[src/rtl/opencl_stream_adapter_pkg.sv]
// Shared widths, adapter FSM encoding and a constant log2 helper for the bot pipeline.
// Pure declarations: no logic, no latency, no flow control.
package pipelineGlobals;

  localparam int BOT_WIDTH_DEF   = 128;
  localparam int SUM_WIDTH_DEF   = 38;
  localparam int COUNT_WIDTH_DEF = 3;

  typedef enum logic [1:0] {
    RUN   = 2'd0,
    DRAIN = 2'd1,
    LOAD  = 2'd2
  } state_t;

  function automatic int clog2(input int n);
    int r;
    r = 0;
    while ((1 << r) < n) r++;
    return r;
  endfunction

endpackage

[src/rtl/opencl_stream_adapter_result_fifo_showahead.sv]
// Show-ahead result FIFO: head visible on rd_dat the cycle after its write, zero when empty.
// Write when full is dropped and flagged unless a read frees the slot in the same cycle.
module result_fifo_showahead
  import pipelineGlobals::*;
#(
  parameter int WIDTH = 64,
  parameter int DEPTH = 32
)(
  input  logic             clk,
  input  logic             rst,
  input  logic             wr_vld,
  input  logic [WIDTH-1:0] wr_dat,
  input  logic             rd_rdy,
  output logic             rd_vld,
  output logic [WIDTH-1:0] rd_dat,
  output logic             overflow
);

  localparam int AW = clog2(DEPTH);

  if ((DEPTH < 2) || ((1 << AW) != DEPTH)) begin : g_bad_depth
    $error("result_fifo_showahead: DEPTH must be a power of two >= 2");
  end

  logic [WIDTH-1:0] mem [DEPTH];
  logic [AW:0]      wr_ptr, rd_ptr;
  logic             empty, full, rd_fire, wr_fire;

  // Extra pointer MSB separates full from empty when the index bits match.
  assign empty    = (wr_ptr == rd_ptr);
  assign full     = (wr_ptr[AW] != rd_ptr[AW]) && (wr_ptr[AW-1:0] == rd_ptr[AW-1:0]);
  assign rd_fire  = rd_rdy && !empty;
  assign wr_fire  = wr_vld && (!full || rd_fire);
  assign overflow = wr_vld && full && !rd_fire;
  assign rd_vld   = !empty;
  assign rd_dat   = empty ? '0 : mem[rd_ptr[AW-1:0]];

  always_ff @(posedge clk) begin
    if (rst) begin
      wr_ptr <= '0;
      rd_ptr <= '0;
    end else begin
      if (wr_fire) wr_ptr <= wr_ptr + 1'b1;
      if (rd_fire) rd_ptr <= rd_ptr + 1'b1;
    end
  end

  always_ff @(posedge clk) begin
    if (wr_fire) mem[wr_ptr[AW-1:0]] <= wr_dat;
  end

endmodule

[src/rtl/opencl_stream_adapter.sv]
// Credit-throttled adapter between the OpenCL stream and the non-stalling bot core; optional OPENCL_ADAPTER_STATS_EN adds stallCycles.
// Bots reach the core one cycle after acceptance; oready drops at FIFO_DEPTH outstanding or while a top drains/loads.
module opencl_stream_adapter
  import pipelineGlobals::*;
#(
  parameter int BOT_WIDTH   = BOT_WIDTH_DEF,
  parameter int SUM_WIDTH   = SUM_WIDTH_DEF,
  parameter int COUNT_WIDTH = COUNT_WIDTH_DEF,
  parameter int COUNT_LSB   = 48,
  parameter int OUT_WIDTH   = 64,
  parameter int FIFO_DEPTH  = 32
)(
  input  logic                   clk,
  input  logic                   rst,
  input  logic                   ivalid,
  output logic                   oready,
  input  logic                   startNewTop,
  input  logic [BOT_WIDTH-1:0]   botIn,
  output logic                   coreBotValid,
  output logic                   coreTopLoad,
  output logic [BOT_WIDTH-1:0]   coreData,
  input  logic                   coreResultValid,
  input  logic [SUM_WIDTH-1:0]   coreSummedData,
  input  logic [COUNT_WIDTH-1:0] coreCount,
  output logic                   ovalid,
  input  logic                   iready,
  output logic [OUT_WIDTH-1:0]   resultOut,
`ifdef OPENCL_ADAPTER_STATS_EN
  output logic                   overflowErr,
  output logic [31:0]            stallCycles
`else
  output logic                   overflowErr
`endif
);

  localparam int CNT_W = clog2(FIFO_DEPTH) + 1;

  if ((COUNT_LSB < SUM_WIDTH) || (COUNT_LSB + COUNT_WIDTH > OUT_WIDTH)) begin : g_bad_pack
    $error("opencl_stream_adapter: count field overlaps sum or exceeds OUT_WIDTH");
  end

  state_t               state_q, state_d;
  logic [CNT_W-1:0]     outstanding_q;
  logic                 bot_acc_vld, top_acc_vld, out_hs_vld, fifo_ovf;
  logic [OUT_WIDTH-1:0] result_dat;

  assign oready      = (state_q == RUN) && (outstanding_q < CNT_W'(FIFO_DEPTH));
  assign bot_acc_vld = ivalid && oready && !startNewTop;
  assign top_acc_vld = ivalid && oready && startNewTop;
  assign out_hs_vld  = ovalid && iready;

  always_comb begin
    result_dat                          = '0;
    result_dat[SUM_WIDTH-1:0]           = coreSummedData;
    result_dat[COUNT_LSB +: COUNT_WIDTH] = coreCount;
  end

  result_fifo_showahead #(
    .WIDTH (OUT_WIDTH),
    .DEPTH (FIFO_DEPTH)
  ) u_result_fifo (
    .clk      (clk),
    .rst      (rst),
    .wr_vld   (coreResultValid),
    .wr_dat   (result_dat),
    .rd_rdy   (iready),
    .rd_vld   (ovalid),
    .rd_dat   (resultOut),
    .overflow (fifo_ovf)
  );

  always_comb begin
    state_d     = state_q;
    coreTopLoad = 1'b0;
    case (state_q)
      RUN: begin
        if (top_acc_vld) state_d = (outstanding_q == '0) ? LOAD : DRAIN;
      end
      DRAIN: begin
        if (outstanding_q == '0) state_d = LOAD;
      end
      LOAD: begin
        coreTopLoad = 1'b1;
        state_d     = RUN;
      end
      default: state_d = RUN;
    endcase
  end

  // coreData doubles as the pending-top holder: no bot can be accepted between capture and LOAD.
  always_ff @(posedge clk) begin
    if (rst) begin
      state_q       <= RUN;
      outstanding_q <= '0;
      coreBotValid  <= 1'b0;
      coreData      <= '0;
      overflowErr   <= 1'b0;
    end else begin
      state_q      <= state_d;
      coreBotValid <= bot_acc_vld;
      if (bot_acc_vld || top_acc_vld) coreData <= botIn;
      if (bot_acc_vld && !out_hs_vld)
        outstanding_q <= outstanding_q + CNT_W'(1);
      else if (!bot_acc_vld && out_hs_vld && (outstanding_q != '0))
        outstanding_q <= outstanding_q - CNT_W'(1);
      if (fifo_ovf) overflowErr <= 1'b1;
    end
  end

`ifdef OPENCL_ADAPTER_STATS_EN
  always_ff @(posedge clk) begin
    if (rst)
      stallCycles <= '0;
    else if (ovalid && !iready && (stallCycles != '1))
      stallCycles <= stallCycles + 32'd1;
  end
`endif

endmodule

[config.mk]
export PLATFORM = ihp-sg13g2
export DESIGN_NAME = opencl_stream_adapter
export DESIGN_NICKNAME = d
export VERILOG_FILES = /design/src/rtl/opencl_stream_adapter_pkg.sv /design/src/rtl/opencl_stream_adapter_result_fifo_showahead.sv /design/src/rtl/opencl_stream_adapter.sv
export SDC_FILE = /design/constraint.sdc
export NUM_CORES = 1
export LEC_CHECK = 0
export ABC_AREA = 1
export BUFFER_PORTS_ARGS = -buffer_cell sg13g2_buf_2
export CORE_UTILIZATION = 35
export DETAILED_ROUTE_END_ITERATION = 8
export SLEW_MARGIN = 20
export SYNTH_ARGS = -nofsm -noshare
export SYNTH_HDL_FRONTEND = slang
export SYNTH_SLANG_ARGS = --single-unit
[constraint.sdc]
create_clock -name clk -period 2.1 [get_ports clk]
set_clock_uncertainty 0.2 [all_clocks]
set_input_delay 0.42 -clock clk [delete_from_list [all_inputs] [get_ports clk]]
set_output_delay 0.42 -clock clk [all_outputs]
set_load 0.02 [all_outputs]
# --- Word level (Yosys, flattened, before mapping) ---
# Memory sizes are Yosys's and may differ from the RTL's. A register that Yosys moved wholly into a read port is not among the register bits.
# Index checks and enable logic that the tools add are counted.
totals:
  n_memories: 1
  reg_bits: 150
  wordCells: 56
  ram_bits: 1312
  inputBits: 175
classes:
  reduce_logical: 24
  order_cmp: 1
  muxes: 12
  n_addsub: 4
  n_eq_ne: 7
memory_table:
  columns: ["memory", "words", "width", "read_ports", "rd_ports_with_merged_regs", "wr", "line_no", "rtl"]
  rows:
  - ["u_result_fifo.mem", 32, 41, 1, 1, 1, "opencl_stream_adapter_result_fifo_showahead.sv:25", "logic [WIDTH-1:0] mem [DEPTH];"]
ops:
  columns: ["op", "n"]
  rows:
  - ["$mux W64", 1]
  - ["$add A6 B1 Y6 const B", 3]
  - ["$logic_and A1 B1 Y1", 12]
  - ["$mux W6", 2]
  - ["$mux W5", 2]
  - ["$eq A6 B6 Y1", 1]
  - ["$logic_not A6 Y1", 1]
  - ["$lt A6 B6 Y1 const B", 1]
  - ["$mux W2", 3]
  - ["$reduce_bool A6 Y1", 1]
  - ["$sub A6 B1 Y6 const B", 1]
  - ["$eq A5 B5 Y1", 1]
  - ["$logic_not A1 Y1", 5]
  - ["$ne A2 B2 Y1 const B", 2]
  - ["$pmux W2 S2", 1]
  - ["$mux W1", 3]
  - ["$eq A2 B1 Y1 const B", 1]
  - ["$eq A2 B2 Y1 const B", 1]
  - ["$logic_not A2 Y1", 1]
  - ["$logic_or A1 B1 Y1", 2]
  - ["$reduce_and A2 Y1", 1]
  - ["$reduce_bool A2 Y1", 1]
  - ["$ne A1 B1 Y1", 1]

# --- Depth between registers and ports, before layout ---
# Gate-level depths: netlist of the first run.
logic_depth:
  ltp_word: 9
  ltp_mapped: 18

# --- Modules after synthesis ---
# A second synthesis of the first run with hierarchy kept.
hier_totals:
  cells_unflattened: 12917
  area_unflattened_um2: 211899.7
by_module_without_submodules:
  columns: ["module", "instances", "area_per_inst_um2", "cells_per_inst"]
  rows:
  - ["result_fifo_showahead", 1, 201156.6, 12275]
  - ["opencl_stream_adapter", 1, 10743.1, 642]

# --- Worst setup path after synthesis of the first run ---
# No wires, ideal clock.
synth_path:
  path_kind: "reg-to-output"
  startpoint: "register with a tool-made name"
  endpoint: "output resultOut[11]"
  arrival_ns: 1.232
  slack_ns: 0.248
  required_ns: 1.480
  path_stages_with_launch: 10
  path_cell_list: "dfrbpq_1 buf_1 buf_2 buf_2 buf_2 buf_2 nand3_1 nand3_1 nand3_1 a221oi_1"
synth_lines:
  columns: ["element", "line_no", "rtl"]
  rows:
  - ["end: declaration", "opencl_stream_adapter.sv:27", "output logic [OUT_WIDTH-1:0] resultOut,"]

==> results of run 1 <==
## power by group through the flow
stage	Combinational, mW	Clock, mW	Sequential [mW]
6_report	7.96	25.6	41.0
3_3_place_gp	7.16	0	41.2
3_5_place_dp	7.26	0	41.2
2_1_floorplan	3.77	0	41.5
5_1_grt	8.67	26.7	41.1
4_1_cts	7.65	25.6	40.9
## worst max-delay path, cell delays in order (launching register included)
cell,delay [ns]
dfrbpq_2,0.25
buf_16,0.12
buf_16,0.08
buf_16,0.07
buf_16,0.06
buf_16,0.07
a21oi_2,0.03
o21ai_1,0.06
a21oi_1,0.10
nor2_1,0.07
a21oi_1,0.07
a221oi_1,0.36
buf_4,0.24
buf_8,0.09
## state kept, by name, indices dropped and copies added, names as in the netlist, named ones only
| name | count |
|---|---|
| u_result_fifo.mem | 1312 |
| overflowErr | 1 |
| coreBotValid | 1 |
| coreData | 128 |
| state_q | 2 |
| u_result_fifo.rd_ptr | 6 |
| u_result_fifo.wr_ptr | 6 |
| outstanding_q | 6 |
## timing repair
item | in CTS | in global routing
endpoints found under the hold margin | 182 | 1
pin swaps | 60 | 132
setup endpoints to repair | 133 | 542
hold buffers | 148 | 1
gates resized for setup | 143 | 241
setup buffers | 13 | 46
## through the flow
stage | power [mW] | instances | hold WS (ns)
after floorplan | 45.2 | 9526 | 0.0646
after global placement | 48.3 | 10500 | 0.0737
after detailed placement | 48.5 | 10500 | 0.0774
after CTS | 74.2 | 10900 | 0.0110
after global routing | 76.4 | 10900 | 0.0108
final | 74.5 | 10900 | 0.0823
## synthesized netlist by cell type, types with 2 or more instances
master,count,area (sq um)
nand2b_1,547,4960
nor2_2,4,43.5
a21o_1,2,25.4
nor2_1,51,370
a22oi_1,21,228
inv_1,518,2820
and2_1,54,490
nand2_2,23,250
a21oi_2,2,29.0
dfrbpq_1,1467,71900
nor3_1,51,463
nand2_1,1395,10100
nor2b_2,4,50.8
mux2_1,7,127
o21ai_1,1791,16200
nor4_1,2,21.8
nor2b_1,27,245
xnor2_1,7,102
xor2_1,3,43.5
buf_8,32,755
buf_4,107,1550
buf_1,388,2820
a221oi_1,41,595
nand3_1,664,6020
buf_2,264,2400
a21oi_1,559,5070
inv_2,2,14.5
## layout by cell type (no fill, tap or decap), types with 2 or more instances in the layout
master and count:
mux2_1 7, nand2_1 1386, a21oi_1 509, and2_1 51, buf_8 300, nor2_1 51
inv_2 6, dlygate4sd3_1 149, buf_1 642, a21o_1 2, buf_16 317, a21oi_2 52
nand2_2 32, a221oi_1 41, xnor2_1 7, nor2b_1 23, inv_1 514, nand2b_1 547
and2_2 3, xor2_1 3, nor4_1 2, nor2_2 4, buf_2 601, nand3_1 664
tiehi 1467, dfrbpq_2 6, nor2b_2 8, tielo 23, nor3_2 12, dfrbpq_1 1461
inv_8 2, nor3_1 40, o21ai_1 1791, a22oi_1 21, buf_4 157
## final cells by class
cell class	count	area, sq um
clock buffer	242	11000
tie	1490	10800
fill	21000	195000
inverter	521	2870
timing repair buffer	1924	25300
multi-input combinational	5257	45900
sequential	1467	71900
clock inverter	1	7.26
## worst min path at each step
stage / from / endpoint / slack [ns]
2_1_floorplan: u_result_fifo.mem[17][10]$_DFFE_PP_ / u_result_fifo.mem[17][10]$_DFFE_PP_ / 0.06
3_3_place_gp: coreData[24]$_SDFFE_PP0P_ / coreData[24]$_SDFFE_PP0P_ / 0.07
3_5_place_dp: coreData[108]$_SDFFE_PP0P_ / coreData[108]$_SDFFE_PP0P_ / 0.08
4_1_cts: coreSummedData[8] / u_result_fifo.mem[6][8]$_DFFE_PP_ / 0.01
5_1_grt: coreSummedData[18] / u_result_fifo.mem[0][18]$_DFFE_PP_ / 0.01
6_report: u_result_fifo.mem[8][23]$_DFFE_PP_ / u_result_fifo.mem[8][23]$_DFFE_PP_ / 0.08
## routing by layer
| metal | routed length, um | share of wire [%] | vias up |
|---|---|---|---|
| Metal2 | 163000 | 49 | 30100 |
| Metal4 | 14900 | 4.5 | 45 |
| Metal1 | - | - | 32100 |
| Metal3 | 152000 | 46 | 2005 |
| Metal5 | 907 | 0.27 | - |
## cells by family after synthesis
family | synth area share, %
buffers and inverters | 8.12
other | 0.0114
muxes | 0.0994
and+or+nand+nor | 18.1
xor gates and xnor gates | 0.114
AOI/OAI and AO/OA | 17.4
DFF | 56.2
==> flow_metrics.py, run 1 <==
metrics = {
    "global_route": {
        "overflow": 0,
        "grt_start_max_net_pins": 17,
        "busiest_layer": "Metal2",
        "antenna_found_initial": 5,
        "grt_first_pass_wirelength_um": 481000,
        "use_metal2_pct": 23.4,
        "grt.metal4_usage_pct": 0.323,
        "grt_use_total_pct": 10.0,
        "grt_use_metal3_pct": 16.8,
        "grt_pass1_vias": 63200,
    },
    "placed_design": {
        "io_buffers": 348,
        "post-place-ws_ns": -0.422,
        "dpl.hpwl_um": 246000,
        "gp_congestion": 0.474,
        "placed_area_sq_um": 151000,
    },
    "clock_network": {
        "worstSkewPairLatency_ns": 0.44,
        "cts_root_buf": "buf_16",
        "cts_tree": "built",
        "htreeDepth": 5,
        "clock_sinks": 1467,
        "ctsLongestPathBuffers": 4,
        "path_clk_slew_ns": 0.02,
        "numCtsBuffers": 233,
    },
    "detailed_routing": {
        "antenna_left": 0,
        "dr.pass1.iters": 5,
        "avgRoutedWirePerCell_um": 30.3,
        "vias": 64200,
        "drcViolationCount": 0,
        "viasPerCell": 5.89,
        "drtIter0Drc": 4086,
        "routed_wl_um": 331000,
    },
    "hold_path": {
        "hold_depth": 2,
        "min_path_type": "reg -> reg",
    },
    "floorplanning": {
        "tap_cells": 0,
        "start_util_pct": 35.2,
        "die_w_um": 639,
        "core_sq_um": 363000,
        "pin_count": 372,
        "die_height_um": 639,
        "rows": 159,
        "die-area_sq_um": 409000,
    },
    "sta": {
        "setup_viol": 41,
        "rsz0062_at_grt": "yes",
        "fanout_violations": 1,
        "worst_slew_pin_slew_ns": 0.515,
        "fmax_mhz": 366,
        "period_needed_ns": 2.73,
        "tns_ns": -18.68,
        "hold_viol": 0,
        "maxSlewViolCount": 0,
        "fin_crit_sh_pct": 130,
        "setup_ws_ns": -0.633,
        "relSlewSlack_pct": 79.5,
    },
    "worst_setup_path": {
        "cp-start-kind": "register",
        "r2r-start": "u_result_fifo.rd_ptr[4]$_SDFFE_PP0P_",
        "r2r_cells": 14,
        "r2r_end": "u_result_fifo.mem[2][13]$_DFFE_PP_",
        "crit_path_end_kind": "primary output",
        "endpoint": "resultOut[29]",
        "worstPathMaxFanout": 8,
        "critical_path_arrival_ns": 2.11,
        "regToRegSetupSlack_ns": 0.04,
        "cp.required_ns": 1.48,
        "path_class": "reg -> out",
    },
    "power_and_ir_drop": {
        "ir_drop_uv": 13300,
        "powerDensity_nw_per_um2": 444,
        "leakagePower_nw": 13300,
        "clkPwrFrac_pct": 34.3,
        "p_seq_share_pct": 55.0,
        "power_switching_mw": 14.4,
        "intPower_mw": 60.1,
        "switching_share_pct": 19.3,
        "pwr-share-comb_pct": 10.7,
    },
    "synth": {
        "ys_ff_latch": 1467,
        "synth.distinct_cells": 32,
        "ys_seq_area_share_pct": 56.2,
        "ys_warn_count": 1,
        "synthesis.area_sq_um": 128000,
        "netlist_instances": 8038,
        "avgSynthCellArea_sq_um": 15.9,
        "ys_dominant_reg_cell": "dfrbpq_1",
    },
    "status": {
        "status": "complete, but fails checks",
        "violations": "max-fanout violations, negative setup slack",
    },
    "layout": {
        "nets": 11100,
        "final_area_sq_um": 168000,
        "drive_gt1_share_pct": 13.8,
        "fin_util_pct": 46.2,
        "syn2layout_area_growth_pct": 31.3,
        "antenna_cells": 0,
    },
    "run": {
        "cap_viol_max_count": 0,
    },
}
Power figures use the tool's default switching activity.
==> inputs of run 2 (changes only) <==
CAP_MARGIN = 20   (was default)
SYNTH_HIERARCHICAL = 1   (was default)
==> flow_metrics.py, run 2 <==
metrics = {
    "detailed_routing": {
        "drtIter0Drc": 6285,
        "metal2_length_um": 260000,
        "dr.pass1.iters": 5,
        "routed.top_layer": "Metal5",
        "vias": 99500,
        "antenna_left": 0,
        "wl_metal4_um": 26000,
        "drcViolationCount": 0,
        "wl_metal3_um": 251000,
        "viasPerCell": 5.80,
        "routed_wl_um": 539000,
        "avgRoutedWirePerCell_um": 31.5,
    },
    "floorplanning": {
        "die_height_um": 813,
        "core_sq_um": 603000,
        "start_util_pct": 35.2,
        "tap_cells": 0,
        "die_w_um": 813,
        "pin_count": 372,
        "rows": 205,
        "die-area_sq_um": 661000,
    },
    "hold_path": {
        "hold_start": "u_result_fifo/mem[13][20]$_DFFE_PP_",
        "whs_endpoint": "u_result_fifo/mem[13][20]$_DFFE_PP_",
        "min_path_type": "reg -> reg",
        "hold_depth": 2,
    },
    "layout": {
        "nets": 17300,
        "final_area_sq_um": 264000,
        "final_common_cell": "o21ai_1",
        "layout_common_cells": "2398 x o21ai_1, 2250 x nand2_1, 2203 x tiehi, 2199 x dfrbpq_1, 1509 x nand3_1",
        "largest_reg_flops": 2048,
        "final_cells": 17100,
        "drive_gt1_share_pct": 17.7,
        "syn2layout_area_growth_pct": 24.4,
    },
    "synth": {
        "synth_top_area_share_pct": 50.9,
        "netlist_instances": 12900,
        "synthTopCellsByArea": "dfrbpq_1 51%, o21ai_1 10%, nand2_1 7.9%, nand3_1 6.5%, buf_16 6.4%",
        "synthesis.area_sq_um": 212000,
        "synth_most_common_cell": "o21ai_1",
        "synth.largest_area_cell": "dfrbpq_1",
        "avgSynthCellArea_sq_um": 16.4,
        "synthTopCellsByCount": "2398 x o21ai_1, 2296 x nand2_1, 2203 x dfrbpq_1",
        "ys_ff_latch": 2203,
        "ys_warn_count": 4,
        "synth.distinct_cells": 32,
        "ys_dominant_reg_cell": "dfrbpq_1",
        "ys_seq_area_share_pct": 50.9,
    },
    "clock_network": {
        "worstSkewPairLatency_ns": 0.45,
        "clock_sinks": 2203,
        "htreeDepth": 6,
        "path_clk_slew_ns": 0.03,
        "numCtsBuffers": 349,
        "cts_root_buf": "buf_16",
        "cts_tree": "built",
        "ctsLongestPathBuffers": 4,
    },
    "sta": {
        "rsz0062_at_grt": "yes",
        "fmax_mhz": 377,
        "hold_viol": 0,
        "worst_slew_pin_slew_ns": 0.402,
        "fanout_violations": 1,
        "relSlewSlack_pct": 84.0,
        "setup_viol": 64,
        "maxSlewViolCount": 0,
        "setup_ws_ns": -0.553,
        "fin_crit_sh_pct": 126,
        "period_needed_ns": 2.65,
    },
    "worst_setup_path": {
        "crit_path_cell_trace": "buf_8 > buf_8 > buf_16 > buf_8 > nand2_1 > o21ai_1 > a21oi_1 > a21oi_1 > nand2_1 > nand3_1 > nand2_2 > nor2_2 > buf_8 > buf_16",
        "cp-start-kind": "register",
        "path_class": "reg -> out",
        "crit_top_cell": "buf_8",
        "critical_path_arrival_ns": 2.03,
        "slowest_stage": "dfrbpq_2",
        "worstPathMaxFanout": 8,
        "r2r_end": "u_result_fifo/mem[27][12]$_DFFE_PP_",
        "r2r-start": "u_result_fifo/wr_ptr[2]$_SDFFE_PP0P_",
        "critical_path.max_stage_delay_ns": 0.25,
        "cp.required_ns": 1.48,
        "crit_path_end_kind": "primary output",
        "r2r_cells": 15,
        "regToRegSetupSlack_ns": 0.12,
    },
    "placed_design": {
        "io_buffers": 371,
        "gp_congestion": 0.503,
        "post-place-ws_ns": -0.711,
        "placed_area_sq_um": 235000,
        "dp_cells": 16500,
        "dpl.hpwl_um": 403000,
    },
    "power_and_ir_drop": {
        "ir_drop_uv": 46000,
        "p_seq_share_pct": 53.6,
        "clkPwrFrac_pct": 36.3,
        "pwr-share-comb_pct": 10.1,
        "powerDensity_nw_per_um2": 429,
        "switching_share_pct": 18.8,
        "intPower_mw": 91.8,
        "power_switching_mw": 21.2,
        "leakagePower_nw": 23100,
        "finalPower_mw": 113,
    },
    "global_route": {
        "overflow": 0,
        "antenna_found_initial": 33,
        "grt_start_max_net_pins": 25,
        "grt_first_pass_wirelength_um": 774000,
        "grt_use_total_pct": 10.0,
        "grt_pass1_vias": 99100,
    },
    "status": {
        "status": "complete, but fails checks",
        "violations": "max-fanout violations, negative setup slack",
    },
    "run": {
        "cap_viol_max_count": 0,
    },
}
run 2: cell types whose count changed in the layout (fill, tap and decap cells not counted), moves of 370 or more:
| cell | previous run | this run |
|---|---|---|
| nand3_1 | 664 | 1509 |
| nand2_2 | 32 | 726 |
| buf_1 | 642 | 1012 |
| nand2_1 | 1386 | 2250 |
| o21ai_1 | 1791 | 2398 |
| dfrbpq_1 | 1461 | 2199 |
| tiehi | 1467 | 2203 |
run 2: how the worst max path moves through the flow:
stage	startpoint	to	slack, ns	depth (start not counted)
global placement	register	resultOut[43]	-0.40	12
CTS	register	resultOut[15]	-0.69	15
detailed placement	register	resultOut[29]	-0.71	16
finish	register	resultOut[43]	-0.55	14
floorplan	u_result_fifo/wr_ptr[4]$_SDFFE_PP0P_	outstanding_q[3]$_SDFFE_PP0P_	0.16	17
global route	register	resultOut[54]	-0.78	14
run 2: logic make-up (layout without fill, tap and decap cells):
kind of cell,count (synthesis),after routing,synth area share (%)
buffers and inverters,2123,4128,13.7
flip-flops,2203,2203,50.9
AND/OR/NAND/NOR,5291,5291,21.2
other,3,2227,0.0103
AO/OA/AOI/OAI,3287,3287,14.1
XOR/XNOR,10,10,0.0685
run 2: critical path: cells and delay by family, from the launching register on:
kind | cells | cell delay [ns]
simple gates | 5 | 0.53
flops | 1 | 0.25
compound gates | 3 | 0.24
buf+inv | 6 | 0.56
run 2: routing by layer:
layer	global-route usage [%]	vias to the layer above
Metal4	0.493	115
Metal2	22.8	45900
Metal3	17.3	3063
Metal1	-	50400
Metal5	0.0825	-
run 2: area by class of cell:
class | count | area (sq um)
Fill cell | 35500 | 339000
Inverter | 863 | 4740
Clock buffer | 393 | 17800
Tie cell | 2226 | 16200
Clock inverter | 2 | 16.3
Multi-Input combinational cell | 8588 | 76000
Antenna cell | 1 | 5.44
Timing Repair Buffer | 2870 | 41100
Sequential cell | 2203 | 108000
run 2: power by group through the flow:
| stage | combinational [mW] | sequential (mW) | clock [mW] |
|---|---|---|---|
| 3_3_place_gp | 9.72 | 60.9 | 0 |
| 6_report | 11.5 | 60.6 | 41.0 |
| 3_5_place_dp | 9.81 | 61.0 | 0 |
| 4_1_cts | 10.9 | 60.5 | 40.9 |
| 5_1_grt | 12.4 | 60.7 | 42.5 |
| 2_1_floorplan | 5.60 | 61.0 | 0 |
run 2: per-stage QoR:
stage          hold slack (ns)  TNS [ns]  util, %
3_3_place_gp            0.0718    -10.75     39.0
6_report                0.0812    -27.08     43.8
2_1_floorplan           0.0624         0        -
3_5_place_dp            0.0762    -15.24     39.0
5_1_grt                 0.0201    -44.71     43.8
4_1_cts                0.00136    -38.09     43.3
run 2: timing repair:
| action | in CTS | in global routing |
|---|---|---|
| gates resized for setup | 617 | 262 |
| hold endpoints to repair | 337 | 1 |
| hold buffers | 157 | 1 |
| setup buffers | 61 | 52 |
| endpoints found under the setup margin | 68 | 89 |
| pin swaps | 256 | 198 |
